File: src/rtl/apb_pkg.sv
// Shared APB requester definitions: bus widths, FSM encoding and timeout sizing.
package apb_pkg;
  localparam int APB_ADDR_W      = 8;
  localparam int APB_DATA_W      = 8;
  localparam int APB_TIMEOUT_DEF = 16;

  typedef enum logic [1:0] {
    ST_IDLE   = 2'b00,
    ST_SETUP  = 2'b01,
    ST_ACCESS = 2'b10
  } apb_state_e;

  // One spare bit above clog2 lets the counter saturate past the terminal count.
  function automatic int wait_cnt_w(input int tmo);
    return $clog2(tmo) + 1;
  endfunction
endpackage

File: src/rtl/apb_wait_timer.sv
// Saturating ACCESS wait-state counter with terminal-count flag; TIMEOUT=0 never fires.
module apb_wait_timer
  import apb_pkg::*;
#(
  parameter int TIMEOUT = APB_TIMEOUT_DEF
) (
  input  logic clk,
  input  logic rst,
  input  logic i_clr,
  input  logic i_en,
  output logic o_tc
);
  localparam int                CNT_W  = wait_cnt_w(TIMEOUT);
  localparam logic [CNT_W-1:0]  CNT_MAX = '1;
  localparam logic [CNT_W-1:0]  CNT_TC  = (TIMEOUT == 0) ? '0 : CNT_W'(TIMEOUT - 1);

  logic [CNT_W-1:0] r_cnt;

  always_ff @(posedge clk or posedge rst) begin
    if (rst)                          r_cnt <= '0;
    else if (i_clr)                   r_cnt <= '0;
    else if (i_en && r_cnt != CNT_MAX) r_cnt <= r_cnt + CNT_W'(1);
  end

  assign o_tc = (TIMEOUT != 0) && (r_cnt == CNT_TC);
endmodule

File: src/rtl/apb_master_bridge.sv
// APB requester: single valid/ready command in, SETUP/ACCESS on the bus, one-cycle response strobe.
module apb_master_bridge
  import apb_pkg::*;
#(
  parameter int ADDR_W  = APB_ADDR_W,
  parameter int DATA_W  = APB_DATA_W,
  parameter int TIMEOUT = APB_TIMEOUT_DEF
) (
  input  logic              PCLK,
  input  logic              PRESET,
  input  logic              cmd_valid,
  output logic              cmd_ready,
  input  logic              cmd_write,
  input  logic [ADDR_W-1:0] cmd_addr,
  input  logic [DATA_W-1:0] cmd_wdata,
  output logic              rsp_valid,
  output logic [DATA_W-1:0] rsp_rdata,
  output logic              rsp_err,
  output logic              rsp_timeout,
  output logic              PSEL,
  output logic              PENABLE,
  output logic              PWRITE,
  output logic [ADDR_W-1:0] PADDR,
  output logic [DATA_W-1:0] PWDATA,
  input  logic [DATA_W-1:0] PRDATA,
  input  logic              PREADY,
  input  logic              PSLVERR
);
  apb_state_e r_state;
  logic       w_wait_clr;
  logic       w_wait_en;
  logic       w_wait_tc;

  assign cmd_ready  = (r_state == ST_IDLE);
  assign w_wait_clr = (r_state == ST_SETUP);
  assign w_wait_en  = (r_state == ST_ACCESS) && !PREADY;

  apb_wait_timer #(.TIMEOUT(TIMEOUT)) u_wait (
    .clk   (PCLK),
    .rst   (PRESET),
    .i_clr (w_wait_clr),
    .i_en  (w_wait_en),
    .o_tc  (w_wait_tc)
  );

  always_ff @(posedge PCLK or posedge PRESET) begin
    if (PRESET) begin
      r_state     <= ST_IDLE;
      PSEL        <= 1'b0;
      PENABLE     <= 1'b0;
      PWRITE      <= 1'b0;
      PADDR       <= '0;
      PWDATA      <= '0;
      rsp_valid   <= 1'b0;
      rsp_err     <= 1'b0;
      rsp_timeout <= 1'b0;
      rsp_rdata   <= '0;
    end else begin
      rsp_valid <= 1'b0;
      case (r_state)
        ST_IDLE: begin
          if (cmd_valid) begin
            PADDR   <= cmd_addr;
            PWRITE  <= cmd_write;
            PWDATA  <= cmd_wdata;
            PSEL    <= 1'b1;
            PENABLE <= 1'b0;
            r_state <= ST_SETUP;
          end
        end
        ST_SETUP: begin
          PENABLE <= 1'b1;
          r_state <= ST_ACCESS;
        end
        ST_ACCESS: begin
          // PRDATA/PSLVERR are only meaningful on the completing edge.
          if (PREADY) begin
            PSEL        <= 1'b0;
            PENABLE     <= 1'b0;
            rsp_valid   <= 1'b1;
            rsp_err     <= PSLVERR;
            rsp_timeout <= 1'b0;
            rsp_rdata   <= PWRITE ? '0 : PRDATA;
            r_state     <= ST_IDLE;
          end else if (w_wait_tc) begin
            PSEL        <= 1'b0;
            PENABLE     <= 1'b0;
            rsp_valid   <= 1'b1;
            rsp_err     <= 1'b1;
            rsp_timeout <= 1'b1;
            rsp_rdata   <= '0;
            r_state     <= ST_IDLE;
          end
        end
        default: begin
          PSEL    <= 1'b0;
          PENABLE <= 1'b0;
          r_state <= ST_IDLE;
        end
      endcase
    end
  end
endmodule

File: config.mk
export PLATFORM = asap7
export DESIGN_NAME = apb_master_bridge
export DESIGN_NICKNAME = d
export VERILOG_FILES = /design/src/rtl/apb_pkg.sv /design/src/rtl/apb_wait_timer.sv /design/src/rtl/apb_master_bridge.sv
export SDC_FILE = /design/constraint.sdc
export NUM_CORES = 1
export LEC_CHECK = 0
export CORE_ASPECT_RATIO = 1.2
export CORE_UTILIZATION = 62
export CORNER = BC
export DETAILED_ROUTE_END_ITERATION = 8
export DONT_BUFFER_PORTS = 1
export PLACE_DENSITY = 0.8
export SETUP_SLACK_MARGIN = 10.0
export SYNTH_ARGS = -nofsm -noshare
export SYNTH_HDL_FRONTEND = slang
export SYNTH_HIERARCHICAL = 1
export SYNTH_MINIMUM_KEEP_SIZE = 0
export SYNTH_SLANG_ARGS = --single-unit
File: constraint.sdc
# times in ps, capacitances in fF
create_clock -name PCLK -period 230 [get_ports PCLK]
set_clock_uncertainty 5 [all_clocks]
set_input_delay 23 -clock PCLK [delete_from_list [all_inputs] [get_ports PCLK]]
set_output_delay 23 -clock PCLK [all_outputs]
set_load 1 [all_outputs]
# After elaboration in Yosys (flattened, before gate mapping)
# Cells that the tools add are included.
[totals]
register_bits = 37
in_bits = 30
out_inout_bits = 31
wordCells = 50
[op_classes]
n_addsub = 1
n_eq_ne = 6
mux = 21
bitwise_logic = 1
n_reduce_logical = 10
[ops]
columns = ["op", "count"]
rows = [
  ["8-bit two-way mux", 3],
  ["1-bit two-way mux", 10],
  ["5-bit two-way mux", 2],
  ["2-bit two-way mux", 3],
  ["1-bit one-hot mux with 3 select lines", 2],
  ["2-bit one-hot mux with 3 select lines", 1],
  ["2-bit AND reduction", 3],
  ["5-bit by 1-bit adder with 5-bit output, second input constant", 1],
  ["5-bit by 4-bit equality test with 1-bit output, second input constant", 1],
  ["5-bit inequality test, second input constant", 1],
  ["2-bit nonzero test", 2],
  ["3-bit by 2-bit inequality test with 1-bit output, second input constant", 1],
  ["3-bit AND reduction", 1],
  ["2-bit by 1-bit equality test with 1-bit output, second input constant", 1],
  ["2-bit equality test, second input constant", 1],
  ["1-bit logical AND", 2],
  ["2-bit logical NOT", 1],
  ["2-bit inequality test, second input constant", 1],
  ["1-bit logical NOT", 1],
  ["1-bit NOT", 1],
]

# Longest topological paths before layout
# Gate-level depths: netlist of the first run.
[depth]
depth_word = 5
depth_mapped = 6

# Modules after synthesis
# Netlist of the first run, hierarchy kept.
[modules_own_cells]
columns = ["module", "instances", "cells_each", "area_per_inst_um2", "seq_area_each_um2"]
rows = [
  ["apb_master_bridge", 1, 140, 20.602, 11.751],
  ["apb_wait_timer", 1, 28, 4.126, 1.895],
]

# Least setup slack after synthesis of the first run
# No wires, ideal clock.
[synth_path]
path_kind = "reg-to-reg"
startpoint = "register, netlist name PENABLE"
endpoint = "register u_wait.r_cnt[4]"
arrival_time_ps = 169.7
required_ps = 209.8
path_slack_ps = 40.1
stages_incl_launch_ff = 7
path_buffers = 1
synth_period_minus_slack_ps = 189.9
cell_sequence = "DFFASRHQNx1 > INVx3 > BUFx4f > AND3x1 > INVx1 > OR4x1 > AOI21x1"
[synth_rtl]
columns = ["item", "line_no", "text"]
rows = [
  ["end signal: assignment", "apb_wait_timer.sv:22", "else if (i_en && r_cnt != CNT_MAX) r_cnt <= r_cnt + CNT_W'(1);"],
  ["end: declaration", "apb_wait_timer.sv:17", "logic [CNT_W-1:0] r_cnt;"],
]

# Worst setup path in the final report of the first run
[layout_path]
startpoint = "register u_wait.r_cnt[0]"
endpoint = "register rsp_rdata[7]"
[layout_between]
elab_chain_len = 3
[layout_rtl]
columns = ["item", "line_no", "text"]
rows = [
  ["5-bit by 4-bit equality test with 1-bit output", "apb_wait_timer.sv:25", "assign o_tc = (TIMEOUT != 0) && (r_cnt == CNT_TC);"],
  ["via w_wait_tc", "apb_master_bridge.sv:32", "logic w_wait_tc;"],
  ["2-bit nonzero test (no line)", "-", ""],
  ["2-bit AND reduction (no line)", "-", ""],
  ["end signal: assignment", "apb_master_bridge.sv:83", "rsp_rdata <= PWRITE ? '0 : PRDATA;"],
  ["end: declaration", "apb_master_bridge.sv:17", "output logic [DATA_W-1:0] rsp_rdata,"],
]
# The timed path passes the listed nets, and every way through them passes these cells.
# A chain may end at the register's enable or synchronous reset.

==> impl_metrics.csv, run 1 <==
group,metric,value,unit
global_route,grt_pass1_wl,774,um
critical_path,path_delay_family,"simple AND/OR/NAND/NOR gates",
power,leakage,13.9,nW
cts,cts_sinks,36,
die,coreArea,38.6,sq um
global_route,first_global_vias,1741,
route,dr.first_iter.drc_count,33,
critical_path,crit_chain,"NOR2x2 > AND4x2 > NOR2x1 > OR3x1 > AO21x1",
critical_path,start_kind,"flop",
synthesis,async_flop_share,1.00,
route,wl,481,um
critical_path,required,259,ps
die,dieWidth,7.77,um
synthesis,synth_cells,168,
critical_path,cp_slowest_stage_delay,60,ps
layout,fin_nets,271,
layout,area_growth,23.9,%
synthesis,ys_ff_latch,36,
power,powerDensity,30700,mW/mm^2
cts,post-cts-setup-buffers,0,
cts,clkTransAtPathRegs,24,ps
placed_design,dp_slack,44.6,ps
layout,seqCellArea,13.6,sq um
die,die_area,69.2,sq um
sta,tns,0,ps
outcome,status,"finished, final reports clean",
sta,finalCritPeriodShare,0.826,
route,dr.pass1.iters,4,
route,wl_per_cell,1.65,um
placed_design,gp_congestion,0.513,
min_path,hold_path_class,"in -> async",
synthesis,synthesis.area,24.7,sq um
route,viasPerCell,5.96,
critical_path,cp_num_cells,5,
sta,min_period,190,ps
global_route,grt_use_total,0.0899,
placed_design,placed_area,27.1,sq um
cts,numCtsBuffers,5,
cts,clockRootBuffer,"BUFx2",
synthesis,ys_seq_area_frac,0.552,
critical_path,critPathMaxFanout,10,
sta,drv_slew,0,
die,num_rows,25,
critical_path,worst-path-buf-inv,0,
synthesis,synth_flop_cell,"DFFASRHQNx1",
global_route,grt_max_degree,32,
power,vdd_ir_drop_max,15.5,mV
critical_path,worstPathArrival,219,ps
power,power,0.000941,W
sta,setup_slack,40.0,ps
sta,setup_viol_count_final,0,
layout,num-fill-cells,158,
sta,relSlewSlack,0.778,
critical_path,r2r_cells,5,
critical_path,critical_path_class,"reg -> reg",
layout,drive_gt1_frac,0.397,
sta,rsz0062_at_grt,"false",
route,ant_nets,0,
synthesis,avgSynthCellArea,0.147,sq um
critical_path,slowest_stage,"DFFASRHQNx1",
die,die_h,8.92,um
placed_design,port_buffers,0,
layout,stdcell_area,30.6,sq um
cts,ctsResizeCount,0,
cts,clk_latency,38,ps
critical_path,end_kind,"flop",
die,start_util,0.640,
layout,multi_input_area,8.34,sq um
cts,clk_path_buf_depth,2,
global_route,grt_overflow,0,
flow_run,drv_cap,0,
route,via_count,1741,
synthesis,ys_warn_count,33,
layout,n_antenna_cell,0,
sta,holdWs,0.786,ps
die,io_pins,61,
sta,worst_pin_slew,71.2,ps
cts,cts_max_level,2,
sta,timing.final.hold_violations,0,
cts,cts_tree,"done",
sta,fmax,5260,MHz
placed_design,dp_hpwl,342,um
synthesis,ys_types,28,
route,drc,0,
## path summary, 6_finish.rpt
kind / startpoint / end / slack (ps)
min in group PCLK: PREADY / PSEL / 2
worst min-delay path: PRESET / u_wait/r_cnt[3] / 0.8
worst max-delay path: u_wait/r_cnt[0] / rsp_rdata[7] / 40
max in group asynchronous: PRESET / PENABLE / 186
worst max register to register: u_wait/r_cnt[0] / rsp_rdata[7] / 40
worst min register to register: rsp_err / rsp_err / 36
## cell families after synthesis
kind of cell / after synthesis / share of synthesized area
other: 2 / 0.00354
buffers and inverters: 49 / 0.107
flip-flops: 36 / 0.552
AO/OA/AOI/OAI: 35 / 0.149
AND/OR/NAND/NOR: 46 / 0.189
## worst register-to-register path, delay by kind of cell (launching register included)
family / cells / stage delay (ps)
AND/OR/NAND/NOR: 4 / 98
flip-flops: 1 / 60
AO/OA/AOI/OAI: 1 / 23
## sequential cells by signal, indices dropped and copies added, names as in the netlist, 5 cells and up
name / cells
PADDR: 8
PWDATA: 8
rsp_rdata: 8
u_wait/r_cnt: 5
## metal layers
layer	vias to the layer above	routed length, um	track usage
M6	0	0	0
M3	145	244	0.187
M1	642	-	-
M2	919	142	0.170
M5	0	23	0.0368
M4	35	70	0.0470
M7	-	0	0
## stage by stage
step | utilization | std cells
after floorplan | - | 202
after global placement | 0.703 | 247
after detailed placement | 0.703 | 247
final | 0.793 | 292
after CTS | 0.789 | 290
after global routing | 0.793 | 292
## power by group
part	leakage, nW	switching [W]	internal, W
combinational	9.25	0.000202	0.000167
sequential	4.13	0.0000562	0.000368
clock	0.571	0.0000780	0.0000706
total	13.9	0.000336	0.000605
## synthesized netlist by cell type, types with 2 or more instances
cell type	instances	area, sq um
AND5x1	8	0.933
DFFASRHQNx1	36	13.6
OR2x2	20	1.75
OA21x2	20	2.04
TIEHIx1	2	0.0875
BUFx6f	2	0.292
AOI21x1	2	0.233
OR4x1	2	0.204
AND3x1	4	0.350
AO21x1	9	0.787
AND2x2	2	0.175
OR3x1	4	0.350
INVx1	39	1.71
BUFx2	4	0.292
## layout by cell type (no fill, tap or decap), types with 2 or more instances in the layout
cell         instances
BUFx2               42
INVx1               39
DFFASRHQNx1         36
TIEHIx1             36
OR2x2               20
OA21x2              20
AO21x1               9
AND5x1               8
AND3x1               4
OR3x1                4
BUFx3                3
INVx3                2
AND2x2               2
AOI21x1              2
BUFx8                2
OR4x1                2
## area by class of cell
class | count | area share
repair buffers | 40 | 0.0966
flip-flops and latches | 36 | 0.446
clock buffers | 7 | 0.0233
multi-input cells | 81 | 0.272
well taps | 50 | 0.0476
clock inverters | 1 | 0.00238
inverters | 41 | 0.0609
tie cells | 36 | 0.0514
## timing repair
action                                 CTS  global route
hold buffers                            35             2
setup endpoints to repair                0             0
endpoints found under the hold margin   62             2
No activity file was read; power rests on OpenSTA's default activity.
==> run 2, diff against run 1 <==
==> constraint.sdc (replaced) <==
# times in ps, capacitances in fF
create_clock -name PCLK -period 190 [get_ports PCLK]
set_clock_uncertainty 5 [all_clocks]
set_input_delay 19 -clock PCLK [delete_from_list [all_inputs] [get_ports PCLK]]
set_output_delay 19 -clock PCLK [all_outputs]
set_load 1 [all_outputs]
==> impl_metrics.csv, run 2 (synthesis results as in run 1) <==
group,metric,value,unit
die,die_h,8.92,um
critical_path,end_kind,"flop",
critical_path,path_delay_family,"flip-flops",
global_route,grt_pass1_wl,853,um
layout,reg_top3,"PADDR x8, PWDATA x8, rsp_rdata x8",
critical_path,crit_chain,"INVx3 > BUFx3 > AND5x1 > BUFx2 > AO21x1",
sta,tns,0,ps
global_route,grt_max_degree,21,
sta,drv_slew,0,
sta,finalCritPeriodShare,0.929,
sta,min_period,177,ps
min_path,worst_hold_startpoint,"PREADY",
die,start_util,0.640,
critical_path,required,210,ps
die,io_pins,61,
cts,cts_tree,"done",
critical_path,start_kind,"flop",
sta,relSlewSlack,0.771,
cts,cts_max_level,2,
layout,final_util,0.846,
cts,clkTransAtPathRegs,23,ps
placed_design,port_buffers,0,
critical_path,worstPathArrival,196,ps
global_route,grt_overflow,0,
critical_path,worst-path-buf-inv,3,
layout,area_growth,32.1,%
power,leakage,15.9,nW
layout,n_antenna_cell,0,
route,wl,568,um
die,die_area,69.2,sq um
route,drc,0,
route,viasPerCell,6.12,
die,num_rows,25,
route,ant_nets,0,
layout,layout_commonest_cell,"BUFx2",
route,dr.pass1.iters,4,
cts,numCtsBuffers,5,
sta,fmax,5670,MHz
placed_design,dp_hpwl,349,um
cts,clk_path_buf_depth,2,
min_path,hold_path_class,"in -> reg",
route,via_count,1933,
critical_path,critPathMaxFanout,12,
cts,clk_latency,38,ps
layout,final_cell_mix,"BUFx2, INVx1, DFFASRHQNx1, TIEHIx1",
power,vdd_ir_drop_max,21.0,mV
sta,worst_pin_slew,73.2,ps
die,coreArea,38.6,sq um
layout,drive_gt1_frac,0.462,
critical_path,r2r_setup_slack,13,ps
die,dieWidth,7.77,um
global_route,first_global_vias,1793,
route,dr.first_iter.drc_count,26,
critical_path,critical_path_class,"reg -> reg",
critical_path,crit_start,"PENABLE",
cts,clockRootBuffer,"BUFx2",
sta,setup_viol_count_final,0,
sta,rsz0062_at_grt,"false",
cts,cts_sinks,36,
critical_path,slowest_stage,"DFFASRHQNx1",
flow_run,drv_cap,0,
power,powerDensity,36200,mW/mm^2
placed_design,gp_congestion,0.543,
route,wl_per_cell,1.80,um
outcome,status,"finished, final reports clean",
critical_path,cp_slowest_stage_delay,68,ps
sta,timing.final.hold_violations,0,
layout,fin_nets,296,
global_route,grt_use_total,0.100,
critical_path,reg2reg_from,"PENABLE",
run 2: worst paths after layout:
kind                                      to  cells past startpoint
worst max register to register  rsp_rdata[4]                      5
worst min register to register       rsp_err                      1
min in group asynchronous          PWDATA[2]                      3
worst min-delay path            rsp_rdata[1]                      3
max in group asynchronous            rsp_err                      4
worst max-delay path            rsp_rdata[4]                      5
run 2: layer usage:
layer	GRT usage	vias to the layer above	wire, um
M4	0.0451	36	77
M5	0.0287	0	30
M6	0	0	0
M7	0	-	0
M2	0.199	1023	166
M3	0.215	183	293
M1	-	691	-
run 2: final cells by class:
type	count	area (sq um)
clock buffer	7	0.714
fill	165	5.96
tie	36	1.57
tap	50	1.46
multi-input combinational	81	8.47
sequential	36	13.6
timing repair buffer	65	4.93
inverter	41	1.88
run 2: through the flow:
step	power (W)	worst slack (ps)	area [sq um]	cells	hold WS [ps]
2_1_floorplan	0.000924	12.0	26.3	202	11.8
5_1_grt	0.00121	8.76	32.7	316	0.0800
3_3_place_gp	0.000944	13.2	27.5	250	11.5
4_1_cts	0.00116	12.9	32.4	313	1.36
3_5_place_dp	0.000956	8.75	27.5	250	11.4
6_report	0.00118	13.5	32.7	316	2.14
run 2: worst reg2reg max path, stage by stage (launching register included):
cell	delay [ps]
DFFASRHQNx1	68
INVx3	12
BUFx3	22
AND5x1	32
BUFx2	15
AO21x1	11
run 2: what timing repair did:
action                                 4_1_cts  5_1_grt
endpoints found under the hold margin       44        1
hold buffers                                55        1
pin swaps                                    0        1
gates resized for setup                      1        0
cloned                                       0        0
setup endpoints to repair                   10        5
setup buffers                                1        2
run 2: where the power goes:
group	leakage, nW	internal (W)	switching, W
Sequential	4.13	0.000445	0.0000751
Combinational	11.2	0.000235	0.000254
Clock	0.522	0.0000827	0.0000910
Total	15.9	0.000763	0.000420
==> run 3, diff against run 2 <==
--- a/config.mk
+++ b/config.mk
@@ -6,14 +6,12 @@
 export NUM_CORES = 1
 export LEC_CHECK = 0
 export CORE_ASPECT_RATIO = 1.2
-export CORE_UTILIZATION = 62
+export CORE_UTILIZATION = 61
 export CORNER = BC
 export DETAILED_ROUTE_END_ITERATION = 8
 export DONT_BUFFER_PORTS = 1
-export PLACE_DENSITY = 0.8
+export PLACE_DENSITY = 0.79
 export SETUP_SLACK_MARGIN = 10.0
 export SYNTH_ARGS = -nofsm -noshare
 export SYNTH_HDL_FRONTEND = slang
-export SYNTH_HIERARCHICAL = 1
-export SYNTH_MINIMUM_KEEP_SIZE = 0
 export SYNTH_SLANG_ARGS = --single-unit
==> impl_metrics.csv, run 3 <==
group,metric,value,unit
outcome,status,"finished, final reports clean",
die,num_rows,24,
power,vdd_ir_drop_max,16.8,mV
cts,ctsResizeCount,0,
route,wl_m4,87,um
cts,clockRootBuffer,"BUFx2",
sta,fmax,5660,MHz
synthesis,yosysTopAreaCellShare,0.593,
placed_design,dp_hpwl,315,um
layout,reg_top3,"PADDR x8, PWDATA x8, rsp_rdata x8",
placed_design,dp_slack,17.0,ps
die,io_pins,61,
cts,cts_max_level,2,
critical_path,crit_chain,"BUFx3 > INVx1 > OR5x1 > OAI21x1 > AND3x1",
critical_path,cp_slowest_stage_delay,50,ps
sta,worst_pin_slew,79.0,ps
sta,timing.final.hold_violations,0,
route,dr.pass1.iters,4,
cts,clk_latency,38,ps
route,route.m3.wl,372,um
layout,n_antenna_cell,0,
synthesis,ys_ff_latch,36,
sta,drv_slew,0,
cts,clk_path_buf_depth,2,
critical_path,worstPathArrival,198,ps
die,coreArea,36.0,sq um
sta,min_period,177,ps
route,via_count,1986,
route,m2_length,164,um
sta,rsz0062_at_grt,"false",
critical_path,worst-path-buf-inv,2,
critical_path,crit_start,"r_state[0]",
layout,fin_nets,312,
critical_path,reg2reg_from,"r_state[0]",
synthesis,ys_warn_count,1,
synthesis,synth_flop_cell,"DFFASRHQNx1",
min_path,hold_path_class,"in -> async",
critical_path,required,211,ps
global_route,grt_use_total,0.111,
die,die_h,8.73,um
sta,setup_slack,13.2,ps
die,die_area,66.4,sq um
critical_path,critical_path_class,"reg -> reg",
synthesis,avgSynthCellArea,0.152,sq um
route,viasPerCell,6.02,
critical_path,start_kind,"flop",
cts,cts_tree,"done",
synthesis,synth_top_cell_by_area,"DFFASRHQNx1",
power,leakage,16.0,nW
placed_design,gp_congestion,0.512,
flow_run,drv_cap,0,
sta,tns,0,ps
global_route,grt_max_degree,37,
synthesis,synthesis.area,23.0,sq um
critical_path,path_delay_family,"simple AND/OR/NAND/NOR gates",
critical_path,end_kind,"flop",
critical_path,critPathMaxFanout,4,
global_route,grt_pass1_wl,919,um
cts,clkTransAtPathRegs,24,ps
placed_design,port_buffers,0,
sta,relSlewSlack,0.753,
sta,finalCritPeriodShare,0.931,
cts,numCtsBuffers,5,
synthesis,ys_seq_area_frac,0.593,
layout,drive_gt1_frac,0.511,
route,wl,672,um
route,wl_per_cell,2.04,um
critical_path,slowest_stage,"DFFASRHQNx1",
layout,layout_commonest_cell,"BUFx2",
cts,cts_sinks,36,
power,powerDensity,38100,mW/mm^2
route,ant_nets,0,
global_route,first_global_vias,1884,
synthesis,synth_cells,151,
synthesis,synthTopCellsByCount,"DFFASRHQNx1, INVx1, OA21x2, OR2x2, AO32x1",
die,start_util,0.638,
die,dieWidth,7.61,um
route,dr.first_iter.drc_count,51,
route,drc,0,
synthesis,async_flop_share,1.00,
synthesis,synth.area.top_cells,"DFFASRHQNx1, OA21x2, INVx1, OR2x2, AO32x1",
sta,setup_viol_count_final,0,
synthesis,ys_types,25,
sta,holdWs,1.24,ps
layout,area_growth,44.4,%
route,top_layer,"M5",
layout,final_cell_mix,"BUFx2, DFFASRHQNx1, TIEHIx1, INVx1",
global_route,grt_overflow,0,
==> run 3: power breakdown <==
| group | internal [W] | switching (W) | total (W) |
|---|---|---|---|
| Combinational | 0.000302 | 0.000277 | 0.000579 |
| Clock | 0.0000828 | 0.0000945 | 0.000177 |
| Sequential | 0.000446 | 0.0000638 | 0.000510 |
==> run 3: tightest hold or removal path, stage by stage <==
cell and delay [ps]:
BUFx2 11, INVx1 6, BUFx3 36
==> run 3: final cells by class <==
type / instances / area, sq um
Sequential cell: 36 / 13.6
Multi-Input combinational cell: 73 / 7.30
Timing Repair Buffer: 93 / 6.94
Fill cell: 110 / 2.83
Inverter: 37 / 1.63
Tie cell: 36 / 1.57
Tap cell: 48 / 1.40
Clock buffer: 7 / 0.714
==> run 3: layer usage <==
metal | vias up | GRT usage
M4 | 48 | 0.0501
M3 | 226 | 0.239
M2 | 1008 | 0.198
M1 | 704 | -
M5 | 0 | 0.0537
M6 | 0 | 0
M7 | - | 0
==> run 3: cell families (layout without fill, tap and decap cells) <==
group	Yosys count	in the layout	share of synthesized area
other	1	36	0.00190
and+or+nand+nor	38	38	0.153
buffers and inverters	41	137	0.0875
DFF	36	36	0.593
AOI/OAI and AO/OA	35	35	0.165
==> run 3: worst paths after layout <==
| kind | to | slack [ps] | cells past startpoint |
|---|---|---|---|
| setup / recovery | u_wait.r_cnt[3] | 13 | 5 |
| min in group PCLK | u_wait.r_cnt[2] | 2 | 3 |
| hold reg to reg | rsp_timeout | 36 | 1 |
| setup reg to reg | u_wait.r_cnt[3] | 13 | 5 |
| max in group asynchronous | u_wait.r_cnt[0] | 158 | 3 |
| hold / removal | PWDATA[5] | 1 | 3 |
==> run 3: per-stage QoR <==
step | power [W] | instances | instance area (sq um) | util
after floorplan | 0.000907 | 186 | 24.5 | -
after global placement | 0.000943 | 234 | 25.9 | 0.719
after detailed placement | 0.000952 | 234 | 25.9 | 0.719
after CTS | 0.00121 | 315 | 32.0 | 0.888
after global routing | 0.00130 | 330 | 33.2 | 0.922
final | 0.00127 | 330 | 33.2 | 0.922
==> run 3: timing repair <==
| item | in CTS | in global routing |
|---|---|---|
| endpoints found under the hold margin | 66 | 8 |
| setup buffers | 0 | 7 |
| hold buffers | 74 | 8 |
| endpoints found under the setup margin | 0 | 23 |
